--- src/rtl/risc16_dbus_ctrl_if.sv ---
// CPU-side data bus of the RISC16 data-bus controller.
// The CPU (master) drives address, write data, and strobes; the controller (slave) returns read data and dready.
interface risc16_dbus_ctrl_if;
  localparam int unsigned DW = 16;

  logic [DW-1:0] daddr;
  logic [DW-1:0] ddout;
  logic          doe;
  logic          dwe0;
  logic          dwe1;
  logic [DW-1:0] ddin;
  logic          dready;

  modport master (output daddr, ddout, doe, dwe0, dwe1, input ddin, dready);
  modport slave  (input daddr, ddout, doe, dwe0, dwe1, output ddin, dready);
endinterface

--- src/rtl/risc16_dbus_ctrl.sv ---
// RISC16 data-bus controller: routes CPU accesses to sync RAM (2-cycle reads) or IO regs at 0x0200-0x020F.
// Optional 32-bit cycle timer at 0x0204/0x0206 is enabled by the RISC16_DBUS_TIMER_EN macro.
module risc16_dbus_ctrl (
  input  logic                     clk,
  input  logic                     rst_n,
  risc16_dbus_ctrl_if.slave        bus,
  output logic [14:0]              mem_addr,
  output logic [15:0]              mem_wdata,
  output logic [1:0]               mem_we,
  output logic                     mem_oe,
  input  logic [15:0]              mem_rdata,
  output logic [23:0]              led
);
  localparam int unsigned DW  = 16;
  localparam int unsigned AW  = 15;
  localparam int unsigned LW  = 24;

  typedef enum logic {IDLE, RD_WAIT} state_t;

  state_t          state_q, state_d;
  logic [AW-1:0]   addr_q, addr_d;
  logic [LW-1:0]   led_q, led_d;
  logic            wr, io;
  logic [DW-1:0]   io_rdata;
  logic [DW-1:0]   ddin_c;
  logic            dready_c;
  logic [AW-1:0]   mem_addr_c;
  logic [1:0]      mem_we_c;
  logic            mem_oe_c;

`ifdef RISC16_DBUS_TIMER_EN
  logic [31:0]     cnt_q;
  logic [DW-1:0]   hi_q;
  logic            cnt_clr, hi_ld;
`endif

  assign wr = bus.dwe0 | bus.dwe1;
  assign io = (bus.daddr[15:4] == 12'h020);

  // IO register read mux; odd byte addresses alias their word
  always_comb begin
    io_rdata = '0;
    case (bus.daddr[3:0])
      4'h0, 4'h1: io_rdata = led_q[15:0];
      4'h2, 4'h3: io_rdata = {8'h00, led_q[23:16]};
`ifdef RISC16_DBUS_TIMER_EN
      4'h4, 4'h5: io_rdata = cnt_q[15:0];
      4'h6, 4'h7: io_rdata = hi_q;
`endif
      default:    io_rdata = '0;
    endcase
  end

  // Next-state and bus-response decode; a write always wins over a read
  always_comb begin
    state_d    = state_q;
    addr_d     = addr_q;
    led_d      = led_q;
    ddin_c     = '0;
    dready_c   = 1'b0;
    mem_addr_c = bus.daddr[15:1];
    mem_we_c   = 2'b00;
    mem_oe_c   = 1'b0;
`ifdef RISC16_DBUS_TIMER_EN
    cnt_clr    = 1'b0;
    hi_ld      = 1'b0;
`endif
    if (wr) begin
      dready_c = 1'b1;
      state_d  = IDLE;
      if (!io) begin
        mem_we_c = {bus.dwe0, bus.dwe1};
      end else begin
        case (bus.daddr[3:0])
          4'h0, 4'h1: begin
            if (bus.dwe0) led_d[15:8] = bus.ddout[15:8];
            if (bus.dwe1) led_d[7:0]  = bus.ddout[7:0];
          end
          4'h2, 4'h3: begin
            if (bus.dwe1) led_d[23:16] = bus.ddout[7:0];
          end
`ifdef RISC16_DBUS_TIMER_EN
          4'h4, 4'h5: cnt_clr = 1'b1;
`endif
          default: ;
        endcase
      end
    end else begin
      case (state_q)
        IDLE: begin
          if (bus.doe) begin
            if (io) begin
              dready_c = 1'b1;
              ddin_c   = io_rdata;
`ifdef RISC16_DBUS_TIMER_EN
              hi_ld    = (bus.daddr[3:1] == 3'd2);
`endif
            end else begin
              mem_oe_c = 1'b1;
              addr_d   = bus.daddr[15:1];
              state_d  = RD_WAIT;
            end
          end
        end
        RD_WAIT: begin
          mem_addr_c = addr_q;
          state_d    = IDLE;
          if (bus.doe) begin
            dready_c = 1'b1;
            ddin_c   = mem_rdata;
          end
        end
        default: state_d = IDLE;
      endcase
    end
  end

  // Reset forces the bus response quiet immediately, not just at the next edge
  assign bus.ddin   = rst_n ? ddin_c   : '0;
  assign bus.dready = rst_n & dready_c;
  assign mem_we     = rst_n ? mem_we_c : 2'b00;
  assign mem_oe     = rst_n & mem_oe_c;
  assign mem_addr   = mem_addr_c;
  assign mem_wdata  = bus.ddout;
  assign led        = led_q;

  always_ff @(posedge clk or negedge rst_n) begin
    if (!rst_n) begin
      state_q <= IDLE;
      addr_q  <= '0;
      led_q   <= '0;
    end else begin
      state_q <= state_d;
      addr_q  <= addr_d;
      led_q   <= led_d;
    end
  end

`ifdef RISC16_DBUS_TIMER_EN
  // Free-running cycle counter; high half snapshotted when the low half is read
  always_ff @(posedge clk or negedge rst_n) begin
    if (!rst_n) begin
      cnt_q <= '0;
      hi_q  <= '0;
    end else begin
      cnt_q <= cnt_clr ? 32'd0 : cnt_q + 32'd1;
      if (hi_ld) hi_q <= cnt_q[31:16];
    end
  end
`endif

endmodule

--- src/flat_wrapper.sv ---
// flat-port wrapper written by rule: the top's interface ports become plain ports
module risc16_dbus_ctrl_flat 
  (clk, rst_n, mem_addr, mem_wdata, mem_we, mem_oe, mem_rdata, led, bus_daddr, bus_ddout, bus_doe, bus_dwe0, bus_dwe1, bus_ddin, bus_dready);
  risc16_dbus_ctrl_if bus_i ();
  input  logic clk;
  input  logic rst_n;
  output logic [14:0] mem_addr;
  output logic [15:0] mem_wdata;
  output logic [1:0] mem_we;
  output logic mem_oe;
  input  logic [15:0] mem_rdata;
  output logic [23:0] led;
  input wire logic [$bits(bus_i.daddr)-1:0] bus_daddr;
  input wire logic [$bits(bus_i.ddout)-1:0] bus_ddout;
  input wire logic [$bits(bus_i.doe)-1:0] bus_doe;
  input wire logic [$bits(bus_i.dwe0)-1:0] bus_dwe0;
  input wire logic [$bits(bus_i.dwe1)-1:0] bus_dwe1;
  output wire logic [$bits(bus_i.ddin)-1:0] bus_ddin;
  output wire logic [$bits(bus_i.dready)-1:0] bus_dready;
  assign bus_i.daddr = bus_daddr;
  assign bus_i.ddout = bus_ddout;
  assign bus_i.doe = bus_doe;
  assign bus_i.dwe0 = bus_dwe0;
  assign bus_i.dwe1 = bus_dwe1;
  assign bus_ddin = bus_i.ddin;
  assign bus_dready = bus_i.dready;
  risc16_dbus_ctrl u_core (.clk(clk), .rst_n(rst_n), .bus(bus_i), .mem_addr(mem_addr), .mem_wdata(mem_wdata), .mem_we(mem_we), .mem_oe(mem_oe), .mem_rdata(mem_rdata), .led(led));
endmodule
--- config.mk ---
export PLATFORM = ihp-sg13g2
export DESIGN_NAME = risc16_dbus_ctrl_flat
export DESIGN_NICKNAME = d
export VERILOG_FILES = /design/src/rtl/risc16_dbus_ctrl_if.sv /design/src/rtl/risc16_dbus_ctrl.sv /design/src/flat_wrapper.sv
export SDC_FILE = /design/constraint.sdc
export NUM_CORES = 1
export LEC_CHECK = 0
export BUFFER_PORTS_ARGS = -buffer_cell sg13g2_buf_2
export CAP_MARGIN = 25
export CORE_ASPECT_RATIO = 0.6
export CORE_MARGIN = 17
export CORE_UTILIZATION = 25
export CTS_CLUSTER_DIAMETER = 30
export DETAILED_ROUTE_END_ITERATION = 16
export GPL_TIMING_DRIVEN = 0
export SLEW_MARGIN = 20
export SYNTH_ARGS = -nofsm -noshare
export SYNTH_HDL_FRONTEND = slang
export SYNTH_SLANG_ARGS = --single-unit
export TNS_END_PERCENT = 30
--- constraint.sdc ---
create_clock -name clk -period 2.1 [get_ports clk]
set_input_delay 0.63 -clock clk [delete_from_list [all_inputs] [get_ports clk]]
set_output_delay 0.63 -clock clk [all_outputs]
set_load 0.01 [all_outputs]
==> reports/metrics.cfg, run 1 <==
[synth]
netlist_instances=243
syn_nets=296
syn_avg_cell_area_sq_um=16.3
ys_seq_area_share_pct=49.3
synth-seq-cells=40
ys_warn_count=1
synth_top_area_share_pct=49.3
synth_area_leader_cell=dfrbpq_1
ys_types=23
synth_top_cells_by_area=dfrbpq_1 (49%), mux2_1 (15%), o21ai_1 (8.9%)
netlist_area_sq_mm=0.00397

[routing]
route.vias.total=2153
drcViolationCount=0
firstDrtPassIters=4
vias_per_cell=5.41
drtIter0Drc=65
drtAntennaViolNets=0
top_layer=Metal4
drt-metal2-wl_microns=5500
wl_per_cell_microns=30.2
wl_microns=12000
metal3_length_microns=6290
wl_metal4_microns=229

[clocking]
h-tree-depth=3
cts_hold_buf=0
path_clk_slew_ns=0.03
clock_latency_ns=0.17
cts_tree=built
cts_max_path_buffers=2
cts_sinks=40
cts_root_buffer=buf_8
numCtsBuffers=9

[worst_setup_path]
worstPathCellList=buf_16 > or4_1 > nor3_2 > nand4_1 > buf_4 > o21ai_1 > buf_2
crit_buf_inv=3
worstPathArrival_ns=1.56
crit_required_ns=1.47
r2r_slack_ns=0.91
end_kind=output port
slowest_stage=or4_1
critPathTopFamily=simple AND/OR/NAND/NOR gates
critical_path.startpoint_type=input pin
max_stage_delay_ns=0.28
critPathMaxFanout=8
path_class=in2out

[global_routing]
grt_max_degree=9
grt_pass1_vias=2276
grt_pass1_wl_microns=17200
antenna_found_initial=0
grt_overflow=0
grt_usage_pct=6.04

[final_layout]
drive_above_1_share_pct=40.2
finish.instance_area_sq_mm=0.00575
num_antenna_cells=0
area_delta_synth_final_pct=44.8
fin_nets=453
final_cell_mix=buf_2 (126), nand2_1 (40), dfrbpq_1 (40)
mostFrequentLayoutCell=buf_2

[power]
peakVddDrop_uv=2390
power.density_mw_per_mm2=316
p_leak_nw=638

[sta]
relSlewSlack_pct=76.5
worst_clock_skew_ns=0.00102
finalSetupViolCount=29
rsz0062_at_grt=true
slew_violations=0
fin_crit_sh_pct=104
layout_setup_ws_ns=-0.0931
tightest_slew_ns=0.590
hold_viol=0
fin_crit_ns=2.19
clock.fmax_mhz=456
drv_fanout=0

[outcome]
outcome=finished with violations
violations=negative setup slack

[floorplanning]
die_y_microns=132
die_w_microns=197
pin_count=128
core_sq_mm=0.0153
rows=25
taps=0
start_util_pct=25.9
die_area_sq_mm=0.0259

[placed_design]
dpl.hpwl_microns=9610
gp_congestion=0.543
placed_area_sq_mm=0.00522
place_ws_ns=-1.18
port-buffer-count=126

[worst_hold_path]
hp-class=reg2reg

[flow_run]
cap_viol_max_count=0

==> kinds of logic after synthesis <==
logic type             count (synthesis)  share of synthesized area, %
AO/OA/AOI/OAI                         47                          10.7
flip-flops                            40                          49.3
buffers and inverters                 48                          8.04
multiplexers                          33                          15.1
AND/OR/NAND/NOR                       75                          16.8
==> path summary, 6_finish.rpt <==
check / start / end / cells after the start
worst max-delay path: bus_daddr[10] / bus_ddin[10] / 7
worst min-delay path: u_core.addr_q[6] / u_core.addr_q[6] / 2
worst max register to register: u_core.state_q / u_core.addr_q[3] / 7
worst min register to register: u_core.addr_q[6] / u_core.addr_q[6] / 2
max in group asynchronous: rst_n / u_core.led[17] / 4
min in group asynchronous: rst_n / u_core.addr_q[3] / 1
==> metal layers <==
layer   global-route usage (%)  vias up
Metal1                       -     1143
Metal2                    12.6      968
Metal3                    11.6       42
Metal4                       0        0
Metal5                       0        -
==> cell usage after synthesis <==
cell / number
nand2_1: 41
dfrbpq_1: 40
o21ai_1: 39
mux2_1: 33
buf_1: 25
inv_1: 21
and2_1: 10
a21oi_1: 8
or2_1: 4
nand3_1: 3
nor3_1: 3
and3_1: 2
nor2_1: 2
nor4_2: 2
or4_1: 2
buf_2: 1
buf_4: 1
nand2b_1: 1
nand4_1: 1
nor2b_1: 1
nor3_2: 1
or3_2: 1
or4_2: 1
==> worst reg2reg max path, stage by stage (launching register included) <==
cell,delay [ns]
dfrbpq_1,0.19
nor3_2,0.15
and2_1,0.14
and2_1,0.10
buf_4,0.12
buf_2,0.10
buf_1,0.18
o21ai_1,0.09
==> sequential cells by signal (all words and copies together) (netlist names) <==
| register | count |
|---|---|
| u_core.addr_q | 15 |
| u_core.state_q | 1 |
| u_core.led | 24 |
==> where the power goes <==
part / internal (W) / switching (W)
clock network: 0.000314 / 0.000196
logic: 0.0000983 / 0.0000969
registers: 0.00110 / 0.0000112
total: 0.00151 / 0.000304
==> stage by stage <==
step	hold WS [ns]	instances	setup TNS (ns)	util (%)	power [W]
2_1_floorplan	0.281	243	0	-	0.00119
4_1_cts	0.305	398	-1.13	37.5	0.00183
6_report	0.302	398	-1.32	37.5	0.00182
3_5_place_dp	0.294	383	-18.66	34.0	0.00130
3_3_place_gp	0.293	369	-18.81	33.4	0.00128
5_1_grt	0.314	398	-3.22	37.5	0.00188
==> cell type report <==
cell class / instances / area [sq um]
fillers: 978 / 9580
flip-flops and latches: 40 / 1960
multi-input cells: 155 / 1720
repair buffers: 148 / 1510
plain buffers: 25 / 234
clock buffers: 9 / 212
inverters: 21 / 114
==> repair_timing <==
action / in CTS / in global routing
setup endpoints to repair: 31 / 29
setup buffers: 9 / 0
pin swaps: 13 / 2
resized for setup: 34 / 2
Power figures use the tool's default switching activity.
==> run 2: changes to the inputs <==
Settings changed: CELL_PAD_IN_SITES_DETAIL_PLACEMENT set to 2, CELL_PAD_IN_SITES_GLOBAL_PLACEMENT set to 2, CORE_ASPECT_RATIO 0.6 to not set, MAX_ROUTING_LAYER set to Metal4, PLACE_DENSITY_LB_ADDON set to 0.1.
==> run 2 against run 1 <==
  * The flow still finishes with violations (negative setup slack)
  * Core utilization increased by 0.31 points
  * Sequential share of layout area hardly changed
  * Via count up 0.79%
  * Clock power shrank 34%
  * Largest power group unchanged
==> reports/metrics.cfg, run 2 (same netlist as run 1, synthesis figures left out) <==
[routing]
route.vias.total=2170  ; was 2,153
vias_per_cell=5.40  ; was 5.41
wl_microns=12800  ; was 12,000 microns
firstDrtPassIters=4  ; unchanged
drcViolationCount=0  ; unchanged
drtAntennaViolNets=0  ; unchanged
drtIter0Drc=73  ; was 65
wl_per_cell_microns=31.8  ; was 30.2 microns

[global_routing]
grt_max_degree=9  ; unchanged
grt_pass1_wl_microns=19400  ; was 17,200 microns
grt_overflow=0  ; unchanged
grt_usage_pct=9.39  ; was 6.04%
grt_pass1_vias=2560  ; was 2,276
antenna_found_initial=0  ; unchanged

[final_layout]
fin_nets=457  ; was 453
final_cell_mix=buf_2 (127), dfrbpq_1 (40), o21ai_1 (39)  ; was buf_2 (126), nand2_1 (40), dfrbpq_1 (40)
utilization_pct=37.8  ; was 37.5%
largest_reg_flops=24  ; unchanged
drive_above_1_share_pct=41.3  ; was 40.2%
num_antenna_cells=0  ; unchanged
finish.instance_area_sq_mm=0.00575  ; about the same
area_delta_synth_final_pct=44.9  ; was 44.8%
mostFrequentLayoutCell=buf_2  ; unchanged

[floorplanning]
rows=32  ; was 25
start_util_pct=26.1  ; was 25.9%
pin_count=128  ; unchanged
taps=0  ; unchanged
die_y_microns=160  ; was 132 microns
die_area_sq_mm=0.0256  ; was 0.0259 sq mm
core_sq_mm=0.0152  ; was 0.0153 sq mm
die_w_microns=160  ; was 197 microns

[clocking]
cts_sinks=40  ; unchanged
cts_root_buffer=buf_4  ; was buf_8
cts_tree=built  ; unchanged
cts_hold_buf=0  ; unchanged
path_clk_slew_ns=0.04  ; was 0.03 ns
numCtsBuffers=9  ; unchanged
h-tree-depth=3  ; unchanged
clock_latency_ns=0.22  ; was 0.17 ns
cts_max_path_buffers=2  ; unchanged

[worst_setup_path]
worstPathArrival_ns=1.56  ; about the same
worst_r2r_path_depth=7  ; unchanged
end_kind=output port  ; unchanged
critical_path.startpoint_type=input pin  ; unchanged
path_class=in2out  ; unchanged
critPathMaxFanout=8  ; unchanged
crit_required_ns=1.47  ; about the same

[sta]
finalSetupViolCount=14  ; was 29
worst_clock_skew_ns=0.00270  ; was 0.00102 ns
fin_crit_ns=2.19  ; about the same
hold_viol=0  ; unchanged
hold-worst-slack_ns=0.311  ; was 0.302 ns
relSlewSlack_pct=74.7  ; was 76.5%
fin_crit_sh_pct=104  ; about the same
layout_setup_ws_ns=-0.0912  ; was -0.0931 ns
rsz0062_at_grt=true  ; unchanged
drv_fanout=0  ; unchanged
clock.fmax_mhz=456  ; about the same
setup_tns_ns=-0.756  ; was -1.32 ns
tightest_slew_ns=0.634  ; was 0.590 ns
slew_violations=0  ; unchanged

[placed_design]
port-buffer-count=126  ; unchanged
placed_area_sq_mm=0.00522  ; about the same
dpl.hpwl_microns=10300  ; was 9610 microns
gp_congestion=0.622  ; was 0.543

[outcome]
violations=negative setup slack  ; unchanged
outcome=finished with violations  ; unchanged

[power]
p_leak_nw=612  ; was 638 nW
power.density_mw_per_mm2=285  ; was 316 mW/mm^2
peakVddDrop_uv=4830  ; was 2390 uV
fin_total_pwr_w=0.00164  ; was 0.00182 W

[flow_run]
cap_viol_max_count=0  ; unchanged

[worst_hold_path]
hp-class=reg2reg  ; unchanged
hold_depth=2  ; unchanged

[run 2: changes by cell type in the layout (fill, tap and decap cells not counted), moves of 2 or more]
cell     before  now
buf_8        16    7
buf_1        33   35
nand2_2       1    4
nand2_1      40   37
buf_4         4   13
[run 2: worst paths after layout]
kind	startpoint	slack, ns	to
min in group asynchronous	rst_n	0.58	u_core.addr_q[4]
worst max-delay path	bus_daddr[10]	-0.09	bus_ddin[10]
worst min-delay path	u_core.addr_q[7]	0.31	u_core.addr_q[7]
worst max register to register	u_core.state_q	0.90	u_core.addr_q[3]
worst min register to register	u_core.addr_q[7]	0.31	u_core.addr_q[7]
max in group asynchronous	rst_n	1.03	u_core.led[18]
[run 2: cell type report]
type,count,area [sq um]
plain buffers,25,210
clock buffers,9,131
fillers,1070,9460
inverters,21,114
multi-input cells,155,1740
flip-flops and latches,40,1960
repair buffers,152,1600
[run 2: per-stage QoR]
stage	worst slack, ns	cells
after floorplan	0.00829	243
after global placement	-0.978	369
after detailed placement	-1.18	384
after CTS	-0.0865	399
after global routing	-0.162	402
final	-0.0912	402
[run 2: where the power goes]
group,internal [W],switching [W]
clock,0.000157,0.000177
combinational,0.000104,0.0000971
sequential,0.00109,0.0000118
total,0.00136,0.000286
[run 2: what timing repair did]
action                     in CTS  in global routing
setup buffers                   9                  3
hold endpoints to repair        0                  0
resized for setup              39                  9
pin swaps                      14                 13
setup endpoints to repair      31                 33
cloned                          0                  0
[run 2: worst max-delay path, stage by stage]
cell and delay (ns):
buf_16 0.06, or4_1 0.25, nor3_2 0.11, nand4_1 0.14, buf_4 0.14, o21ai_1 0.11
buf_2 0.12
[run 2: metal layers]
| metal | global-route usage (%) | wire (microns) | up-vias |
|---|---|---|---|
| Metal1 | - | - | 1150 |
| Metal3 | 11.3 | 5880 | 11 |
| Metal5 | - | 0 | - |
| Metal4 | 0 | 35 | 0 |
| Metal2 | 16.3 | 6870 | 1009 |
==> run 3: changes to the inputs <==
Settings changed: HOLD_SLACK_MARGIN set to 0.02.
Clock period 2.1 ns to 1.88 ns, I/O delays scaled along.
==> run 3 against run 2 <==
  * The run still ends with negative setup slack unresolved
  * Count of clock-buffer cells in the layout stayed put
  * Via count decreased by 3.2%
  * Die area unchanged
  * Routed wire length is 2.5% lower
  * Cell count decreased by 1.5%
  * Clock skew shrank 0.0016 ns
  * Sequential share of layout area up 0.66 points
  * Sequential power increased by 12%
  * Final area is 1.9% lower
==> reports/metrics.cfg, run 3 (same netlist as run 1, synthesis figures left out) <==
[routing]
drtIter0Drc=57  ; was 73
wl_metal4_microns=5  ; was 35 microns
wl_microns=12500  ; was 12,800 microns
firstDrtPassIters=4  ; unchanged
drtAntennaViolNets=0  ; unchanged
metal3_length_microns=5860  ; was 5880 microns
wl_per_cell_microns=31.5  ; was 31.8 microns
drcViolationCount=0  ; unchanged
vias_per_cell=5.30  ; was 5.40
route.vias.total=2100  ; was 2,170
drt-metal2-wl_microns=6600  ; was 6870 microns

[sta]
layout_setup_ws_ns=-0.170  ; was -0.0912 ns
slew_violations=0  ; unchanged
fin_crit_ns=2.05
rsz0062_at_grt=true  ; unchanged
tightest_slew_ns=0.576  ; was 0.634 ns
setup_tns_ns=-3.28  ; was -0.756 ns
finalSetupViolCount=31  ; was 14
worst_clock_skew_ns=0.00109  ; was 0.00270 ns
relSlewSlack_pct=77.0  ; was 74.7%
hold_viol=0  ; unchanged
fin_crit_sh_pct=109
drv_fanout=0  ; unchanged
clock.fmax_mhz=488

[placed_design]
port-buffer-count=126  ; unchanged
gp_congestion=0.636  ; was 0.622
placed_area_sq_mm=0.00523  ; was 0.00522 sq mm
dpl.hpwl_microns=10300  ; about the same
place_ws_ns=-1.03  ; was -1.18 ns

[clocking]
path_clk_slew_ns=0.04  ; about the same
cts_hold_buf=0  ; unchanged
h-tree-depth=3  ; unchanged
numCtsBuffers=9  ; unchanged
clock_latency_ns=0.22  ; about the same
cts_root_buffer=buf_4  ; unchanged
cts_sinks=40  ; unchanged
cts_max_path_buffers=2  ; unchanged
cts_tree=built  ; unchanged

[worst_setup_path]
crit_cells=7  ; unchanged
worstPathCellList=buf_16 > or4_1 > nor3_2 > nand4_1 > buf_4 > o21ai_1 > buf_2  ; unchanged
path_class=in2out  ; unchanged
slowest_stage=or4_1  ; unchanged
end_kind=output port  ; unchanged
crit_buf_inv=3  ; unchanged
max_stage_delay_ns=0.25  ; about the same
worstPathArrival_ns=1.49  ; was 1.56 ns
critPathTopFamily=simple AND/OR/NAND/NOR gates  ; unchanged
critical_path.startpoint_type=input pin  ; unchanged
critPathMaxFanout=8  ; unchanged
crit_required_ns=1.32  ; was 1.47 ns
worst_r2r_path_depth=7  ; unchanged

[floorplanning]
pin_count=128  ; unchanged
rows=32  ; unchanged
start_util_pct=26.1  ; unchanged
die_w_microns=160  ; unchanged
core_sq_mm=0.0152  ; unchanged
die_y_microns=160  ; unchanged
taps=0  ; unchanged
die_area_sq_mm=0.0256  ; unchanged

[worst_hold_path]
hp-class=reg2reg  ; unchanged
hold_depth=2  ; unchanged

[final_layout]
finish.instance_area_sq_mm=0.00564  ; was 0.00575 sq mm
fin_nets=451  ; was 457
largest_reg_flops=24  ; unchanged
num_antenna_cells=0  ; unchanged
area_delta_synth_final_pct=42.1  ; was 44.9%
mostFrequentLayoutCell=buf_2  ; unchanged
final_cell_mix=buf_2 (122), nand2_1 (40), dfrbpq_1 (40)  ; was buf_2 (127), dfrbpq_1 (40), o21ai_1 (39)
drive_above_1_share_pct=40.7  ; was 41.3%

[power]
power.density_mw_per_mm2=322  ; was 285 mW/mm^2
peakVddDrop_uv=2660  ; was 4830 uV
p_leak_nw=616  ; was 612 nW

[global_routing]
antenna_found_initial=0  ; unchanged
grt_pass1_wl_microns=18500  ; was 19,400 microns
grt_usage_pct=9.16  ; was 9.39%
grt_overflow=0  ; unchanged
grt_max_degree=9  ; unchanged
grt_pass1_vias=2446  ; was 2,560

[outcome]
violations=negative setup slack  ; unchanged
outcome=finished with violations  ; unchanged

[flow_run]
cap_viol_max_count=0  ; unchanged

## run 3: cell count changes in the layout (fill, tap and decap cells not counted)
cell	change
buf_2	-5
a21oi_1	-1
buf_8	+3
a21oi_2	+1
nand2_2	-3
buf_4	+2
buf_16	-3
nand2_1	+3
buf_1	-3
## run 3: worst paths after layout
kind	from	slack, ns	to
worst max-delay path	bus_daddr[10]	-0.17	bus_ddin[15]
worst min-delay path	u_core.addr_q[3]	0.31	u_core.addr_q[3]
worst max register to register	u_core.state_q	0.68	u_core.addr_q[9]
worst min register to register	u_core.addr_q[3]	0.31	u_core.addr_q[3]
max in group asynchronous	rst_n	0.82	u_core.led[11]
min in group asynchronous	rst_n	0.56	u_core.led[5]
## run 3: cell type report
class	instances	area [sq um]
buffer	25	249
clock buffer	9	131
fill	1081	9570
inverter	21	114
multi-input combinational	155	1730
sequential	40	1960
timing repair buffer	146	1460
## run 3: worst min-delay path, cell delays in order, from the launching register on
cell      delay (ns)
dfrbpq_1        0.17
inv_1           0.04
o21ai_1         0.06
## run 3: metal layers
layer | share of wire [%] | vias up | global-route usage [%]
Metal1 | - | 1138 | -
Metal2 | 53 | 960 | 15.7
Metal3 | 47 | 2 | 11.2
Metal4 | 0.040 | 0 | 0
Metal5 | 0 | - | -
## run 3: stage by stage
stage	cells	hold WS [ns]	total power [W]	util, %
4_1_cts	395	0.313	0.00183	36.7
5_1_grt	396	0.332	0.00189	37.1
2_1_floorplan	243	0.281	0.00133	-
3_5_place_dp	383	0.299	0.00145	34.4
3_3_place_gp	369	0.293	0.00144	33.7
6_report	396	0.306	0.00182	37.1
## run 3: report_power, final
part	switching (W)	internal [W]	total (W)
registers	0.0000129	0.00122	0.00124
logic	0.000105	0.000107	0.000213
clock network	0.000192	0.000176	0.000368
## run 3: what timing repair did
item                       4_1_cts  5_1_grt
resized for setup               30        9
setup endpoints to repair       35       32
setup buffers                    5        2
pin swaps                       18        8
gates cloned                     0        0
